--- src/rtl/fetch_stage.sv ---
// Instruction-fetch stage: architectural PC register, single-outstanding
// req/ack fetch from instruction memory, and a valid/ready IF/ID register
// that is flushed on redirect.
module fetch_stage #(
    parameter int unsigned         DATA_W   = 32,
    parameter logic [DATA_W-1:0]   RESET_PC = '0
) (
    input  logic              clk,
    input  logic              rst,
    input  logic [DATA_W-1:0] next_pc,
    input  logic              redirect,
    output logic [DATA_W-1:0] pc_plus_4,
    output logic [DATA_W-1:0] fetch_pc,
    output logic              imem_req,
    output logic [DATA_W-1:0] imem_addr,
    input  logic              imem_ack,
    input  logic [DATA_W-1:0] imem_rdata,
    output logic              if_valid,
    output logic [DATA_W-1:0] if_instr,
    output logic [DATA_W-1:0] if_pc,
    output logic [DATA_W-1:0] if_pc_plus_4,
    input  logic              id_ready
);

    // StDrop: a request is still outstanding but belongs to a flushed path.
    typedef enum logic [1:0] {StIdle, StReq, StFull, StDrop} state_t;

    state_t            state_q, state_d;
    logic [DATA_W-1:0] pc_q, pc_d;
    logic [DATA_W-1:0] req_addr_q, req_addr_d;
    logic              if_valid_q, if_valid_d;
    logic [DATA_W-1:0] if_instr_q, if_instr_d;
    logic [DATA_W-1:0] if_pc_q, if_pc_d;
    logic [DATA_W-1:0] if_pc4_q, if_pc4_d;

    function automatic logic [DATA_W-1:0] word_align(input logic [DATA_W-1:0] a);
        return {a[DATA_W-1:2], 2'b00};
    endfunction

    // State and datapath registers, asynchronously reset.
    always_ff @(posedge clk or posedge rst) begin
        if (rst) begin
            state_q    <= StIdle;
            pc_q       <= word_align(RESET_PC);
            req_addr_q <= word_align(RESET_PC);
            if_valid_q <= 1'b0;
            if_instr_q <= '0;
            if_pc_q    <= '0;
            if_pc4_q   <= '0;
        end else begin
            state_q    <= state_d;
            pc_q       <= pc_d;
            req_addr_q <= req_addr_d;
            if_valid_q <= if_valid_d;
            if_instr_q <= if_instr_d;
            if_pc_q    <= if_pc_d;
            if_pc4_q   <= if_pc4_d;
        end
    end

    // Next-state and datapath updates; redirect always wins over id_ready.
    always_comb begin
        state_d    = state_q;
        pc_d       = pc_q;
        req_addr_d = req_addr_q;
        if_valid_d = if_valid_q;
        if_instr_d = if_instr_q;
        if_pc_d    = if_pc_q;
        if_pc4_d   = if_pc4_q;
        case (state_q)
            StIdle: begin
                state_d    = StReq;
                req_addr_d = pc_q;
            end
            StReq: begin
                if (imem_ack && !redirect) begin
                    if_valid_d = 1'b1;
                    if_instr_d = imem_rdata;
                    if_pc_d    = req_addr_q;
                    if_pc4_d   = req_addr_q + DATA_W'(4);
                    pc_d       = word_align(next_pc);
                    state_d    = StFull;
                end else if (imem_ack && redirect) begin
                    // Returned word is on the squashed path; reissue at target.
                    pc_d       = word_align(next_pc);
                    req_addr_d = word_align(next_pc);
                end else if (redirect) begin
                    // Address must stay stable until the in-flight ack arrives.
                    pc_d    = word_align(next_pc);
                    state_d = StDrop;
                end
            end
            StFull: begin
                if (redirect) begin
                    if_valid_d = 1'b0;
                    pc_d       = word_align(next_pc);
                    req_addr_d = word_align(next_pc);
                    state_d    = StReq;
                end else if (id_ready) begin
                    if_valid_d = 1'b0;
                    req_addr_d = pc_q;
                    state_d    = StReq;
                end
            end
            StDrop: begin
                if (redirect) begin
                    pc_d = word_align(next_pc);
                end
                if (imem_ack) begin
                    req_addr_d = redirect ? word_align(next_pc) : pc_q;
                    state_d    = StReq;
                end
            end
            default: begin
                state_d = StIdle;
            end
        endcase
    end

    // Outputs decoded from registered state.
    always_comb begin
        imem_req     = (state_q == StReq) || (state_q == StDrop);
        imem_addr    = req_addr_q;
        pc_plus_4    = pc_q + DATA_W'(4);
        fetch_pc     = pc_q;
        if_valid     = if_valid_q;
        if_instr     = if_instr_q;
        if_pc        = if_pc_q;
        if_pc_plus_4 = if_pc4_q;
    end

endmodule

--- config.mk ---
export PLATFORM = ihp-sg13g2
export DESIGN_NAME = fetch_stage
export DESIGN_NICKNAME = d
export VERILOG_FILES = /design/src/rtl/fetch_stage.sv
export SDC_FILE = /design/constraint.sdc
export NUM_CORES = 1
export LEC_CHECK = 0
export ABC_CLOCK_PERIOD_IN_PS = 7480
export BUFFER_PORTS_ARGS = -buffer_cell sg13g2_buf_4
export CAP_MARGIN = 10
export CORE_MARGIN = 17
export CORE_UTILIZATION = 45
export DETAILED_ROUTE_END_ITERATION = 8
export GPL_TIMING_DRIVEN = 0
export PLACE_DENSITY = 0.72
export SLEW_MARGIN = 20
export SYNTH_ARGS = -nofsm -noshare
export SYNTH_HDL_FRONTEND = slang
export SYNTH_SLANG_ARGS = --single-unit
--- constraint.sdc ---
create_clock -name clk -period 7.48 [get_ports clk]
set_input_delay 0.748 -clock clk [delete_from_list [all_inputs] [get_ports clk]]
set_output_delay 0.748 -clock clk [all_outputs]
set_load 0.005 [all_outputs]
==> results.ini, run 1 <==
[outcome]
status=finished, violations left
failed_checks=max-fanout violations

[worst_setup_path]
cpPeakStageDelay_ps=240
r2r_cells=11
cp-end-kind=output port
cp_slowest_cell=dfrbpq_1
rr_startpoint=state_q[0]
criticalPathCategory=register to output port
cp-start-kind=register
cp_common_cell=buf_4
cp_cell_sequence=and4_1 -> buf_4 -> nand4_1 -> buf_2 -> nor4_1 -> xor2_1 -> buf_4
regToRegSetupSlack_ps=5540
worst-path-max-fanout=8
required_ps=6730
crit_end=pc_plus_4[27]
critPathLaunch=fetch_pc[5]
regToRegEndpoint=if_pc[3]
critical_path_arrival_ps=1640

[place]
io_buffers=260
hpwlAfterDp_mm=29.9
pre_cts_ws_ps=5100
gp_congestion=0.571
dp_cells=1064

[min_path]
hold_path.class=register to register
hp-start=if_pc_plus_4[8]

[timing]
tightest_slew_ps=315
final.setup.tns_ps=0
clock.fmax_mhz=418
slew_violations=0
relSlewSlack=0.874
rsz0062_at_grt=false
whs_ps=288
setup_slack_ps=5090
drv_fanout=1
setup_violations=0
fin_crit_ps=2390
hold_viol=0
fin_skew_ps=9.29
timing.final.crit_share=0.320

[die]
coreArea_mm2=0.0310
dieArea_mm2=0.0453
die_x_um=213
tapCellCount=0
die_h_um=213
ioPinCount=263
rows=46
initial_core_util=0.465

[power_and_ir_drop]
finalPower_mw=3.35
leakage_nw=854
power_density_mw_per_mm2=166
peakVddDrop_mv=2.82

[grt]
grt_max_degree=17
antenna_found_initial=0
grt_usage=0.108
grt_pass1_vias=7225
grt_pass1_wl_mm=54.8
gr-total-overflow=0

[clock_tree]
htreeDepth=5
clock_sink_count=161
clock-root-buffer=buf_8
cts_tree=done
cts_hold_buf=0
cts-resized-gates=0
cts_made_buffers=49
clock_path_buffers=3
clkTransAtPathRegs_ps=30
insertion_delay_ps=370
cts_setup_buffers=0

[drt]
first_pass_iters=4
wl_mm=36.9
drc=0
drt-initial-drc-count=247
vias_per_cell=6.01
vias=6692
wl_per_cell_um=33.2
antenna_left=0

[synthesis]
ys_warn_count=1
synth_ff_type=dfrbpq_1
synth_simple_gate_area_share=0.152
synth_compound_area_frac=0.0662
syn_area_mm2=0.0144
synthMuxAreaShare=0.124
synthCells=738
avgSynthCellArea_um2=19.5
synth_seq_cells=161
synth_xor_area_frac=0.0424
synth_fp_nets=807
ys_types=30
ys_seq_area_frac=0.548
synth_comb_area_leader=simple AND/OR/NAND/NOR gates

[layout]
final_cell_mix=273 x buf_4, 161 x dfrbpq_1, 98 x mux2_1, 92 x buf_1, 69 x nand2_1
layout-drive-gt1-share=0.329
layout_commonest_cell=buf_4
syn2layout_area_growth_pct=40.1
fin_cells=1114
diodes=0
layout.nets=1184

[flow_run]
cap_viol_max_count=0

## flip-flops by register name, summed over array words and instances (netlist names)
register,flops
imem_addr,32
if_pc_plus_4,30
if_valid,1
fetch_pc,32
if_pc,32
state_q,2
if_instr,32
## cell usage after synthesis (13+ instances only)
cell type / n / area share
nand4_1: 24 / 0.018
xnor2_1: 25 / 0.025
nor4_1: 19 / 0.014
dfrbpq_1: 161 / 0.55
a21o_1: 14 / 0.012
o21ai_1: 53 / 0.033
mux2_1: 98 / 0.12
nor2_1: 22 / 0.011
a21oi_1: 30 / 0.019
nand3_1: 37 / 0.023
buf_1: 26 / 0.013
inv_1: 25 / 0.0095
and2_1: 20 / 0.013
buf_2: 37 / 0.023
nand2_1: 69 / 0.035
or4_1: 13 / 0.013
xor2_1: 17 / 0.017
buf_4: 13 / 0.013
## critical path: cells and delay by family, from the launching register on
kind / cells / cell delay (ps)
simple gates: 3 / 500
buf+inv: 3 / 380
flops: 1 / 240
xor+xnor: 1 / 150
## power breakdown
part	internal [mW]	switching, mW
Clock	0.634	0.288
Combinational	0.477	0.314
Sequential	1.51	0.126
## layout make-up
cell class              count  area, um^2
inverters                  26         143
fillers                  1510       10800
clock inverters             1        5.44
plain buffers              80         829
flip-flops and latches    161        7890
repair buffers            326        4250
clock buffers              49        1500
multi-input cells         471        5530
## worst min-delay path by stage
stage | endpoint | cells after the start
6_report | if_pc_plus_4[8] | 2
5_1_grt | if_pc_plus_4[7] | 2
4_1_cts | if_pc_plus_4[8] | 2
3_5_place_dp | if_pc_plus_4[8] | 2
3_3_place_gp | if_pc_plus_4[14] | 2
2_1_floorplan | if_pc_plus_4[3] | 2
## cell families after synthesis
group	after synthesis
buffers and inverters	106
muxes	98
AOI/OAI and AO/OA	99
DFF	161
and+or+nand+nor	232
xor gates and xnor gates	42
## per-layer routing
layer   vias up  global-route usage  wire length [um]
Metal5        -                   0                 0
Metal4        0             0.00351               931
Metal3      115               0.184             17900
Metal2     3134               0.253             18100
Metal1     3443                   -                 -
## stage by stage
| step | instance area, um^2 | util |
|---|---|---|
| after floorplan | 14400 | - |
| after global placement | 18200 | 0.586 |
| after detailed placement | 18600 | 0.602 |
| after CTS | 20100 | 0.651 |
| after global routing | 20100 | 0.651 |
| final | 20100 | 0.651 |
Note: power is estimated with default switching activity, not from simulation.
==> run 2: changes to the inputs <==
ABC_CLOCK_PERIOD_IN_PS = 2200   (was 7480)
clock period = 2.2 ns   (was 7.48 ns; I/O delays follow)
==> results.ini, run 2 (synthesis results as in run 1) <==
[outcome]
status=finished, violations left
failed_checks=max-fanout violations

[die]
coreArea_mm2=0.0310
tapCellCount=0
ioPinCount=263
die_h_um=213
rows=46
die_x_um=213
dieArea_mm2=0.0453
initial_core_util=0.465

[timing]
rsz0062_at_grt=false
drv_fanout=1
fin_skew_ps=3.99
tightest_slew_ps=394
fin_crit_ps=1830
relSlewSlack=0.843
clock.fmax_mhz=547
setup_violations=0
hold_viol=0
timing.final.crit_share=0.832
slew_violations=0

[layout]
fin_cells=1114
layout.nets=1184
fillCellCount=1459
final_cell_mix=273 x buf_4, 161 x dfrbpq_1, 98 x mux2_1, 92 x buf_1, 69 x nand2_1
layout_commonest_cell=buf_4
syn2layout_area_growth_pct=40.1
layout-drive-gt1-share=0.329
fin_area_mm2=0.0202
diodes=0

[grt]
grt_pass1_vias=7109
grt_max_degree=17
grt_usage=0.107
grt_pass1_wl_mm=54.3
gr-total-overflow=0
antenna_found_initial=0

[worst_setup_path]
cp-end-kind=output port
critical_path_arrival_ps=1610
cp-start-kind=register
required_ps=1980
worst-path-max-fanout=8
criticalPathCategory=register to output port
regToRegSetupSlack_ps=500

[place]
hpwlAfterDp_mm=29.8
io_buffers=260
dp_cells=1064
gp_congestion=0.564
placed_area_mm2=0.0186

[clock_tree]
cts_tree=done
clkTransAtPathRegs_ps=30
htreeDepth=5
clock-root-buffer=buf_8
insertion_delay_ps=370
cts_made_buffers=49
cts-resized-gates=0
cts_hold_buf=0
clock_path_buffers=3
clock_sink_count=161
cts_setup_buffers=0

[power_and_ir_drop]
power_switching_mw=2.46
netSwitchingFraction=0.216
p_comb_frac=0.236
peakVddDrop_mv=15.7
pwr-share-clk=0.275
sequentialPowerShare=0.489
leakage_nw=863
power_density_mw_per_mm2=565
intPower_mw=8.92

[drt]
vias_per_cell=6.00
first_pass_iters=4
drc=0
antenna_left=0
vias=6689
wl_per_cell_um=32.9
drt-initial-drc-count=365
wl_mm=36.6

[flow_run]
cap_viol_max_count=0

[min_path]
hold_path.class=input pin to register

[run 2: changes by cell type in the layout (fill, tap and decap cells not counted)]
cell,before,now
inv_1,26,25
inv_2,1,2
[run 2: worst paths after layout]
kind                                  from                to  depth (start not counted)
min in group asynchronous              rst  if_pc_plus_4[28]                          4
setup / recovery               fetch_pc[3]     pc_plus_4[27]                          8
hold reg to reg            if_pc_plus_4[2]   if_pc_plus_4[2]                          2
hold / removal                  next_pc[6]       fetch_pc[6]                          2
setup reg to reg                state_q[1]       fetch_pc[4]                         10
max in group asynchronous              rst     imem_addr[24]                          6
[run 2: through the flow]
stage / setup WS, ps / hold slack (ps) / power [mW] / setup TNS (ps) / util
after floorplan: 376 / 270 / 6.54 / 0 / -
after global placement: -327 / 275 / 8.25 / -38710 / 0.587
after detailed placement: 520 / 281 / 8.32 / 0 / 0.602
after CTS: 350 / 25.4 / 11.5 / 0 / 0.651
after global routing: 250 / 14.4 / 11.9 / 0 / 0.651
final: 370 / 48.6 / 11.4 / 0 / 0.651
[run 2: worst max-delay path: stages (launching register included)]
cell	delay (ps)
dfrbpq_1	200
buf_8	90
and4_1	150
buf_4	120
nand4_1	110
buf_2	150
nor4_1	180
xor2_1	150
buf_4	100
[run 2: layout make-up]
type                            instances  area, um^2  share of cell area
Multi-Input combinational cell        471        5530               0.274
Sequential cell                       161        7890               0.391
Buffer                                 80         829              0.0411
Clock inverter                          1        5.44            0.000270
Clock buffer                           49        1500              0.0746
Timing Repair Buffer                  326        4250               0.211
Inverter                               26         145             0.00720
[run 2: power groups by stage]
stage	clock, mW	sequential, mW	combinational, mW
detailed placement	0	5.60	2.72
floorplan	0	5.50	1.03
CTS	3.14	5.58	2.73
global placement	0	5.59	2.65
finish	3.13	5.57	2.69
global route	3.28	5.65	2.92
[run 2: metal layers]
metal / vias to the layer above / wire, um / GRT usage
Metal3: 110 / 17700 / 0.183
Metal4: 0 / 817 / 0.00195
Metal1: 3454 / - / -
Metal2: 3125 / 18100 / 0.250
Metal5: - / 0 / 0
